### config.mk
export PLATFORM = ihp-sg13g2
export DESIGN_NAME = btb_ctrl
export DESIGN_NICKNAME = d
export VERILOG_FILES = /design/src/rtl/btb_ctrl.sv
export SDC_FILE = /design/constraint.sdc
export NUM_CORES = 1
export LEC_CHECK = 0
export ABC_AREA = 1
export BUFFER_PORTS_ARGS = -buffer_cell sg13g2_buf_2
export CAP_MARGIN = 20
export CELL_PAD_IN_SITES_DETAIL_PLACEMENT = 0
export CELL_PAD_IN_SITES_GLOBAL_PLACEMENT = 1
export CORE_MARGIN = 20
export CORE_UTILIZATION = 38
export DETAILED_ROUTE_END_ITERATION = 12
export GPL_ROUTABILITY_DRIVEN = 0
export PLACE_DENSITY = 0.85
export RECOVER_POWER = 50
export SYNTH_ARGS = -nofsm -noshare
export SYNTH_HDL_FRONTEND = slang
export SYNTH_SLANG_ARGS = --single-unit
### constraint.sdc
create_clock -name clk -period 4.1 [get_ports clk]
set_input_delay 0.615 -clock clk [delete_from_list [all_inputs] [get_ports clk]]
set_output_delay 0.615 -clock clk [all_outputs]
set_load 0.02 [all_outputs]
### src/rtl/btb_ctrl.sv
// btb_ctrl: sequencing controller for an 8-set x 2-way branch target buffer
// array held outside this block.
//
// Set layout (128 bits): way1 = [127:64], way0 = [63:0].
//   Per way: [63] valid, [62:36] tag (pc[31:5]), [35:4] target,
//            [3:2] 2-bit saturating counter, [1:0] zero.
//   Bit 1 of way0 (set[1]) is the LRU pointer: 1 means way1 is LRU.
//
// Ports:
//   clk, rst_n            clock, asynchronous active-low reset
//   fetch_pc              fetch-stage lookup address (combinational lookup)
//   pred_hit/taken/target prediction for fetch_pc; all zero while flushing
//   upd_valid/ready       branch-resolution handshake from execute
//   upd_pc/target/taken   resolved branch information
//   flush_req             single-cycle request to invalidate every set
//   flush_busy/done       flush in progress / one-cycle completion pulse
//   read_index/read_set   array lookup port (index = fetch_pc[4:2])
//   update_index/set      array read port for the update read-modify-write
//   write_index/set/en    array write port (updates and flush sweep)
//
// Optional build macro BTB_STATS_EN adds stat_lookups, stat_hits and
// stat_updates (32-bit wrapping counters, cleared only by rst_n).
module btb_ctrl #(
  parameter int unsigned NUM_SETS = 8,
  parameter int unsigned TAG_W    = 27
) (
  input  logic                        clk,
  input  logic                        rst_n,
  input  logic [31:0]                 fetch_pc,
  output logic                        pred_hit,
  output logic                        pred_taken,
  output logic [31:0]                 pred_target,
  input  logic                        upd_valid,
  output logic                        upd_ready,
  input  logic [31:0]                 upd_pc,
  input  logic [31:0]                 upd_target,
  input  logic                        upd_taken,
  input  logic                        flush_req,
  output logic                        flush_busy,
  output logic                        flush_done,
  output logic [$clog2(NUM_SETS)-1:0] read_index,
  output logic [$clog2(NUM_SETS)-1:0] update_index,
  output logic [$clog2(NUM_SETS)-1:0] write_index,
  output logic [127:0]                write_set,
  output logic                        write_en,
  input  logic [127:0]                read_set,
  input  logic [127:0]                update_set
`ifdef BTB_STATS_EN
  ,
  output logic [31:0]                 stat_lookups,
  output logic [31:0]                 stat_hits,
  output logic [31:0]                 stat_updates
`endif
);

  localparam int unsigned IDX_W = $clog2(NUM_SETS);

  typedef enum logic [1:0] {
    IDLE,
    DRAIN,
    FLUSH
  } state_e;

  state_e             state_q, state_d;
  logic [IDX_W-1:0]   cnt_q, cnt_d;
  logic               flush_done_q, flush_done_d;
  logic               pend_v_q, pend_v_d;
  logic [31:0]        pend_pc_q, pend_pc_d;
  logic [31:0]        pend_target_q, pend_target_d;
  logic               pend_taken_q, pend_taken_d;

  logic               upd_accept;

  // Lookup side
  logic [127:0]       lk_set;
  logic [TAG_W-1:0]   lk_tag;
  logic               lk_hit0, lk_hit1;

  // Update read-modify-write side
  logic [63:0]        uw0, uw1, nw0, nw1;
  logic [TAG_W-1:0]   pend_tag;
  logic               u_hit0, u_hit1;
  logic               lru_new;
  logic               upd_we;
  logic [127:0]       upd_set_new;

  function automatic logic [1:0] sat_ctr(input logic [1:0] c, input logic taken);
    logic [1:0] r;
    r = c;
    if (taken && c != 2'b11) r = c + 2'd1;
    if (!taken && c != 2'b00) r = c - 2'd1;
    return r;
  endfunction

  function automatic logic [63:0] new_way(input logic [TAG_W-1:0] tag,
                                          input logic [31:0] target);
    return {1'b1, tag, target, 2'b10, 2'b00};
  endfunction

  // ---------------------------------------------------------------------
  // State register
  // ---------------------------------------------------------------------
  always_ff @(posedge clk or negedge rst_n) begin
    if (!rst_n) begin
      state_q       <= IDLE;
      cnt_q         <= '0;
      flush_done_q  <= 1'b0;
      pend_v_q      <= 1'b0;
      pend_pc_q     <= '0;
      pend_target_q <= '0;
      pend_taken_q  <= 1'b0;
    end else begin
      state_q       <= state_d;
      cnt_q         <= cnt_d;
      flush_done_q  <= flush_done_d;
      pend_v_q      <= pend_v_d;
      pend_pc_q     <= pend_pc_d;
      pend_target_q <= pend_target_d;
      pend_taken_q  <= pend_taken_d;
    end
  end

  // ---------------------------------------------------------------------
  // Next-state logic
  // ---------------------------------------------------------------------
  always_comb begin
    state_d      = state_q;
    cnt_d        = cnt_q;
    flush_done_d = 1'b0;
    unique case (state_q)
      IDLE: begin
        if (flush_req) begin
          // A pending update is written during this cycle; DRAIN gives one
          // separating cycle before the sweep starts overwriting the array.
          state_d = pend_v_q ? DRAIN : FLUSH;
          cnt_d   = '0;
        end
      end
      DRAIN: begin
        state_d = FLUSH;
        cnt_d   = '0;
      end
      FLUSH: begin
        if (cnt_q == IDX_W'(NUM_SETS - 1)) begin
          state_d      = IDLE;
          cnt_d        = '0;
          flush_done_d = 1'b1;
        end else begin
          cnt_d = cnt_q + 1'b1;
        end
      end
      default: begin
        state_d = IDLE;
        cnt_d   = '0;
      end
    endcase
  end

  // Update stage capture: one entry, refilled every accepted transfer.
  always_comb begin
    pend_v_d      = upd_accept;
    pend_pc_d     = pend_pc_q;
    pend_target_d = pend_target_q;
    pend_taken_d  = pend_taken_q;
    if (upd_accept) begin
      pend_pc_d     = upd_pc;
      pend_target_d = upd_target;
      pend_taken_d  = upd_taken;
    end
  end

  // ---------------------------------------------------------------------
  // Update read-modify-write on the set returned by the update port
  // ---------------------------------------------------------------------
  assign uw0      = update_set[63:0];
  assign uw1      = update_set[127:64];
  assign pend_tag = pend_pc_q[31 -: TAG_W];
  assign u_hit0   = uw0[63] && (uw0[62 -: TAG_W] == pend_tag);
  assign u_hit1   = uw1[63] && (uw1[62 -: TAG_W] == pend_tag) && !u_hit0;

  always_comb begin
    nw0     = uw0;
    nw1     = uw1;
    lru_new = update_set[1];
    upd_we  = 1'b0;
    if (pend_v_q) begin
      if (u_hit0) begin
        nw0[3:2] = sat_ctr(uw0[3:2], pend_taken_q);
        if (pend_taken_q) nw0[35:4] = pend_target_q;
        lru_new = 1'b1;
        upd_we  = 1'b1;
      end else if (u_hit1) begin
        nw1[3:2] = sat_ctr(uw1[3:2], pend_taken_q);
        if (pend_taken_q) nw1[35:4] = pend_target_q;
        lru_new = 1'b0;
        upd_we  = 1'b1;
      end else if (pend_taken_q) begin
        // Invalid ways are filled first (way0 before way1), else the LRU way.
        if (!uw0[63] || (uw1[63] && !update_set[1])) begin
          nw0     = new_way(pend_tag, pend_target_q);
          lru_new = 1'b1;
        end else begin
          nw1     = new_way(pend_tag, pend_target_q);
          lru_new = 1'b0;
        end
        upd_we = 1'b1;
      end
    end
    upd_set_new = {nw1, nw0[63:2], lru_new, nw0[0]};
  end

  // ---------------------------------------------------------------------
  // Output logic
  // ---------------------------------------------------------------------
  always_comb begin
    flush_busy   = (state_q != IDLE);
    upd_ready    = !flush_busy && (state_q == IDLE);
    flush_done   = flush_done_q;
    update_index = pend_v_q ? pend_pc_q[2 +: IDX_W] : '0;
    write_en     = 1'b0;
    write_index  = '0;
    write_set    = '0;
    if (state_q == FLUSH) begin
      write_en    = 1'b1;
      write_index = cnt_q;
    end else if (upd_we) begin
      write_en    = 1'b1;
      write_index = update_index;
      write_set   = upd_set_new;
    end
  end

  assign upd_accept = upd_valid && upd_ready;

  // ---------------------------------------------------------------------
  // Lookup: same-cycle, with forwarding of a same-index array write
  // ---------------------------------------------------------------------
  assign read_index = fetch_pc[2 +: IDX_W];
  assign lk_tag     = fetch_pc[31 -: TAG_W];

  always_comb begin
    lk_set = read_set;
    if (write_en && (write_index == read_index)) lk_set = write_set;
  end

  assign lk_hit0 = lk_set[63] && (lk_set[62 -: TAG_W] == lk_tag);
  assign lk_hit1 = lk_set[127] && (lk_set[126 -: TAG_W] == lk_tag);

  always_comb begin
    pred_hit    = 1'b0;
    pred_taken  = 1'b0;
    pred_target = '0;
    if (!flush_busy) begin
      if (lk_hit0) begin
        pred_hit    = 1'b1;
        pred_taken  = lk_set[3];
        pred_target = lk_set[35:4];
      end else if (lk_hit1) begin
        pred_hit    = 1'b1;
        pred_taken  = lk_set[67];
        pred_target = lk_set[99:68];
      end
    end
  end

  logic unused_bits;
  assign unused_bits = ^{fetch_pc[1:0], pend_pc_q[1:0], lk_set[65:64], lk_set[1:0]};

`ifdef BTB_STATS_EN
  logic [31:0] stat_lookups_q, stat_lookups_d;
  logic [31:0] stat_hits_q, stat_hits_d;
  logic [31:0] stat_updates_q, stat_updates_d;

  always_ff @(posedge clk or negedge rst_n) begin
    if (!rst_n) begin
      stat_lookups_q <= '0;
      stat_hits_q    <= '0;
      stat_updates_q <= '0;
    end else begin
      stat_lookups_q <= stat_lookups_d;
      stat_hits_q    <= stat_hits_d;
      stat_updates_q <= stat_updates_d;
    end
  end

  always_comb begin
    stat_lookups_d = stat_lookups_q;
    stat_hits_d    = stat_hits_q;
    stat_updates_d = stat_updates_q;
    if (!flush_busy) stat_lookups_d = stat_lookups_q + 32'd1;
    if (pred_hit)    stat_hits_d    = stat_hits_q + 32'd1;
    if (upd_accept)  stat_updates_d = stat_updates_q + 32'd1;
  end

  assign stat_lookups = stat_lookups_q;
  assign stat_hits    = stat_hits_q;
  assign stat_updates = stat_updates_q;
`endif

endmodule
==> flow_metrics.tcl, run 1 <==
set metrics [dict create \
    die_height_um 280 \
    dp_hpwl_um 74400 \
    antenna_cells 0 \
    peakVddDrop_mv 4.28 \
    drt-total-wl_um 84400 \
    grt_setup_unrepaired "yes" \
    drc_errors 0 \
    cp_slowest_cell "a21oi_1" \
    routed_via_density 5.90 \
    critical-path-max-stage-delay_ns 0.17 \
    slew_viol_final 0 \
    cts_sinks 70 \
    synth_seq_cells 70 \
    period_needed_ns 4.01 \
    finalWorstSetupSlack_ns 0.0918 \
    violations "max-fanout violations" \
    ys_warn_count 1 \
    coreArea_mm2 0.0561 \
    drv_cap 0 \
    hold_violations 0 \
    start_util 0.389 \
    cts_tree "done" \
    seq_area_frac_synth 0.157 \
    drv_fanout 1 \
    cp.arrival_ns 3.39 \
    crit_type "input port to output port" \
    ctsHtreeMaxLevel 4 \
    post-place-ws_ns -0.167 \
    antenna_left 0 \
    synthesis.instances 1990 \
    finalSetupViolCount 0 \
    grt_overflow 0 \
    dr.pass1.iters 5 \
    initialDrtViolationCount 1174 \
    clk_pin_slew_ns 0.03 \
    p_leak_nw 1910 \
    root_buffer "buf_8" \
    netlist_area_mm2 0.0218 \
    drive_gt1_frac 0.340 \
    critPathRequiredTime_ns 3.48 \
    grt_pass1_wl_um 116000 \
    antenna_found_initial 0 \
    worstSkewPairLatency_ns 0.30 \
    well_tap_count 0 \
    syn_to_final_growth_pct 29.5 \
    crit_path_max_fanout 8 \
    vias 15700 \
    die-area_mm2 0.0783 \
    status "finished, violations left" \
    syn_area_per_cell_um2 11.0 \
    design_area_mm2 0.0283 \
    worst_setup_path_start_kind "input port" \
    end_kind "output port" \
    cts.path.max_buffers 2 \
    p_per_area_mw_per_mm2 192 \
    hold_class "flop to flop" \
    routedWlPerCell_um 31.8 \
    port-buffer-count 521 \
    fin_nets 3003 \
    grtUsageTotal 0.133 \
    rows 62 \
    syn-num-nets 2347 \
    fin_skew_ns 0.00794 \
    period_share 0.978 \
    cts_hold_buf 0 \
    grt_pass1_vias 15000 \
    cts_inserted_buffers 17 \
    placed_cell_area_mm2 0.0264 \
    synth.distinct_cells 34 \
    tightest_slew_ns 0.354 \
    ios 532 \
    slew_headroom 0.859 \
    grt_max_degree 17 \
    chipWidth_um 280 \
    whs_ns 0.302 \
    clock.fmax_ghz 0.249 \
]
## through the flow
stage,total power [W],util,setup TNS [ns],instances
finish,0.00543,0.504,0,2654
CTS,0.00529,0.486,-0.00127,2638
detailed placement,0.00440,0.470,-4.15,2605
global placement,0.00433,0.470,-0.0732,2603
floorplan,0.00385,-,0,1990
global route,0.00577,0.504,-4.66,2654
## cells in the final DEF (no fill, tap or decap), types with 19 or more instances in the layout
master	n
nand2b_1	58
a22oi_1	59
nand3_1	51
nor2b_2	36
xnor2_1	38
buf_16	19
nor2_2	110
buf_2	524
mux2_1	57
nor2b_1	44
nand2_1	335
dfrbpq_1	69
a21oi_1	295
o21ai_1	68
buf_8	58
nand2_2	64
buf_1	216
nor3_1	22
inv_1	165
nor3_2	32
nor2_1	228
## where the power goes
group / internal, W / total (W) / switching [W]
clock: 0.000591 / 0.000853 / 0.000261
combinational: 0.00123 / 0.00296 / 0.00173
sequential: 0.00134 / 0.00161 / 0.000272
total: 0.00316 / 0.00543 / 0.00226
## sequential cells by signal, summed over array words and instances (netlist names)
signal         count
pend_target_q     32
pend_taken_q       1
pend_v_q           1
flush_done         1
cnt_q              3
state_q            2
pend_pc_q         30
## path summary, 6_finish.rpt
kind,from,slack (ns),cells past startpoint,endpoint
setup / recovery,update_set[120],0.09,31,pred_target[6]
min in group asynchronous,rst_n,0.63,1,pend_target_q[15]$_DFFE_PN0P_
setup reg to reg,state_q[0]$_DFFE_PN0P_,2.41,8,pend_pc_q[20]$_DFFE_PN0P_
hold reg to reg,cnt_q[2]$_DFFE_PN0P_,0.30,2,cnt_q[2]$_DFFE_PN0P_
max in group asynchronous,rst_n,2.86,3,pend_target_q[31]$_DFFE_PN0P_
hold / removal,cnt_q[2]$_DFFE_PN0P_,0.30,2,cnt_q[2]$_DFFE_PN0P_
## cells in the mapped netlist (all sizes together)
cell | n | area share
a22oi | 59 | 0.029
mux2 | 57 | 0.047
nand3b | 4 | 0.0023
xor2 | 6 | 0.0040
nor2 | 338 | 0.13
o21ai | 68 | 0.028
a221oi | 17 | 0.011
a21o | 1 | 0.00058
nor3 | 54 | 0.025
buf | 169 | 0.12
nor2b | 80 | 0.039
dfrbpq | 70 | 0.16
xnor2 | 38 | 0.025
nand2 | 399 | 0.14
nand2b | 71 | 0.033
nor4 | 3 | 0.0015
and2 | 8 | 0.0033
nand3 | 51 | 0.021
inv | 183 | 0.053
a21oi | 307 | 0.13
nand4 | 7 | 0.0035
## critical path, delay by kind of cell
kind            cells  cell delay [ns]
compound gates      2             0.25
buf+inv            10             0.88
simple gates       18             1.52
xor+xnor            1             0.12
## timing repair
item	4_1_cts	5_1_grt
setup buffers	6	16
resized for setup	14	108
pin swaps	6	49
endpoints found under the setup margin	34	34
cloned	0	0
## layout make-up
class	instances	area [µm²]
clock inverters	10	54.4
clock buffers	17	749
inverters	183	1160
fillers	3568	27800
flip-flops and latches	70	3430
repair buffers	806	7890
multi-input cells	1568	15000
## layer usage
layer   part of all wire  vias up  global-route usage  routed length [µm]
Metal1                 -     7781                   -                   -
Metal2              0.50     7222               0.324               42600
Metal4             0.063       12             0.00969                5320
Metal3              0.43      647               0.211               36400
Metal5           0.00052        -                   0                  44
## logic make-up after synthesis
group           synth area share
simple gates               0.397
xor+xnor                  0.0292
buf+inv                    0.171
compound gates             0.199
flops                      0.157
mux                       0.0473
Power figures use the tool's default switching activity.
==> run 2: changes to the inputs <==
--- a/config.mk
+++ b/config.mk
@@ -7,14 +7,14 @@
 export LEC_CHECK = 0
 export ABC_AREA = 1
 export BUFFER_PORTS_ARGS = -buffer_cell sg13g2_buf_2
-export CAP_MARGIN = 20
+export CAP_MARGIN = 15
 export CELL_PAD_IN_SITES_DETAIL_PLACEMENT = 0
 export CELL_PAD_IN_SITES_GLOBAL_PLACEMENT = 1
 export CORE_MARGIN = 20
-export CORE_UTILIZATION = 38
+export CORE_UTILIZATION = 34
 export DETAILED_ROUTE_END_ITERATION = 12
 export GPL_ROUTABILITY_DRIVEN = 0
-export PLACE_DENSITY = 0.85
+export PLACE_DENSITY = 0.81
 export RECOVER_POWER = 50
 export SYNTH_ARGS = -nofsm -noshare
 export SYNTH_HDL_FRONTEND = slang
==> constraint.sdc (replaced) <==
create_clock -name clk -period 3.6 [get_ports clk]
set_input_delay 0.54 -clock clk [delete_from_list [all_inputs] [get_ports clk]]
set_output_delay 0.54 -clock clk [all_outputs]
set_load 0.02 [all_outputs]
==> run 2 against run 1 <==
  * The flow finishes with violations (max-fanout violations, negative setup slack)
  * Highest routed layer unchanged
  * Critical path type unchanged
  * Clock power grew 15%
  * Sequential share of layout area shrank 0.70 points
  * Sequential cell count is the same
  * Total power grew 19%
  * Via count grew 5.1%
  * Wire length grew 4.3%
  * Global-route usage shrank 0.57 points
  * Worst setup slack lost 0.38 ns
  * Critical path depth grew 4
  * Combinational power grew 23%
  * Clock skew shrank 0.0012 ns
==> flow_metrics.tcl, run 2 (synthesized netlist as in run 1, its figures left out) <==
set metrics [dict create \
    slew_viol_final 0 \
    route.metal4.wl_um 6070 \
    coreArea_mm2 0.0631 \
    rows 66 \
    finalWorstSetupSlack_ns -0.287 \
    antenna_left 0 \
    drt-total-wl_um 88000 \
    period_needed_ns 3.89 \
    slew_headroom 0.867 \
    routed_via_density 5.74 \
    routedWlPerCell_um 30.7 \
    finalSetupTns_ns -8.71 \
    top_regs "pend_target_q x32, pend_pc_q x30, cnt_q x3" \
    port-buffer-count 521 \
    cts_inserted_buffers 17 \
    critPathRequiredTime_ns 3.06 \
    post-place-ws_ns -0.395 \
    end_kind "output port" \
    root_buffer "buf_8" \
    drv_cap 0 \
    hold_class "flop to flop" \
    p_per_area_mw_per_mm2 213 \
    vias 16500 \
    antenna_found_initial 0 \
    fin_skew_ns 0.00673 \
    dp_cells 2808 \
    largest_register_ffs 32 \
    clock.fmax_ghz 0.257 \
    crit_type "input port to output port" \
    routed-wl-metal3_um 36700 \
    fin_nets 3218 \
    hold_violations 0 \
    final_cell_mix "510 x buf_2, 414 x buf_1, 336 x nand2_1" \
    drive_gt1_frac 0.327 \
    critical-path-max-stage-delay_ns 0.21 \
    well_tap_count 0 \
    die-area_mm2 0.0861 \
    crit_path_max_fanout 8 \
    finalSetupViolCount 34 \
    chipWidth_um 293 \
    peakVddDrop_mv 6.54 \
    power_w 0.00646 \
    drc_errors 0 \
    ctsHtreeMaxLevel 4 \
    die_height_um 293 \
    whs_ns 0.302 \
    antenna_cells 0 \
    p_leak_nw 2230 \
    cp.arrival_ns 3.35 \
    grt_overflow 0 \
    grtUsageTotal 0.127 \
    syn_to_final_growth_pct 39.1 \
    cts_tree "done" \
    final_common_cell "buf_2" \
    violations "max-fanout violations, negative setup slack" \
    crit_path_frequent_cell "nor2_2" \
    grt_setup_unrepaired "yes" \
    fin_cells 2869 \
    initialDrtViolationCount 1212 \
    ios 532 \
    cts_sinks 70 \
    top_register "pend_target_q" \
    grt_max_degree 17 \
    clk_pin_slew_ns 0.03 \
    grt_pass1_wl_um 123000 \
    wl_metal2_um 45100 \
    cts.path.max_buffers 2 \
    period_share 1.08 \
    tightest_slew_ns 0.333 \
    dp_hpwl_um 77200 \
    cp_slowest_cell "nor3_2" \
    dr.pass1.iters 5 \
    worstSkewPairLatency_ns 0.30 \
    start_util 0.346 \
    drv_fanout 1 \
    status "finished, violations left" \
    grt_pass1_vias 16000 \
    worst_setup_path_start_kind "input port" \
]
-- run 2: cell types whose count changed in the layout (fill, tap and decap cells not counted), moves of 6 or more --
cell / change
dfrbpq_1: -22
buf_4: +9
buf_16: +6
buf_1: +198
dfrbpq_2: +22
buf_2: -14
buf_8: +16
-- run 2: repair_timing --
item | CTS | global route
pin swaps | 65 | 49
setup endpoints to repair | 34 | 41
setup buffers | 14 | 20
gates resized for setup | 89 | 62
hold buffers | 0 | 0
-- run 2: report_power, final --
group,internal (W),switching (W)
clock,0.000673,0.000304
combinational,0.00157,0.00207
sequential,0.00155,0.000292
total,0.00379,0.00266
-- run 2: per-layer routing --
metal	track usage	vias to the layer above	part of all wire
Metal1	-	8207	-
Metal2	0.319	7509	0.51
Metal3	0.196	726	0.42
Metal4	0.00796	12	0.069
Metal5	0	-	0.00041
-- run 2: worst max-delay path: cells and delay by family --
kind                   cells  cell delay (ns)
and+or+nand+nor           22             1.73
buffers and inverters     13             1.05
-- run 2: metrics by stage --
stage               instance area, µm²  utilization
floorplan                        21800            -
global placement                 28200        0.447
detailed placement               28200        0.447
CTS                              29900        0.474
global route                     30400        0.481
finish                           30400        0.481
-- run 2: final cells by class --
class	instances	area (µm²)
Clock buffer	17	749
Clock inverter	10	54.4
Fill cell	4060	32700
Inverter	183	1170
Multi-Input combinational cell	1568	15000
Sequential cell	70	3470
Timing Repair Buffer	1021	9980
-- run 2: worst paths after layout --
check,from,to,slack (ns),depth (start not counted)
worst max-delay path,update_set[109],pred_target[28],-0.29,35
worst min-delay path,cnt_q[2]$_DFFE_PN0P_,cnt_q[2]$_DFFE_PN0P_,0.30,2
worst max register to register,state_q[0]$_DFFE_PN0P_,pend_pc_q[31]$_DFFE_PN0P_,1.93,7
worst min register to register,cnt_q[2]$_DFFE_PN0P_,cnt_q[2]$_DFFE_PN0P_,0.30,2
max in group asynchronous,rst_n,state_q[0]$_DFFE_PN0P_,1.97,5
min in group asynchronous,rst_n,pend_pc_q[28]$_DFFE_PN0P_,0.65,1
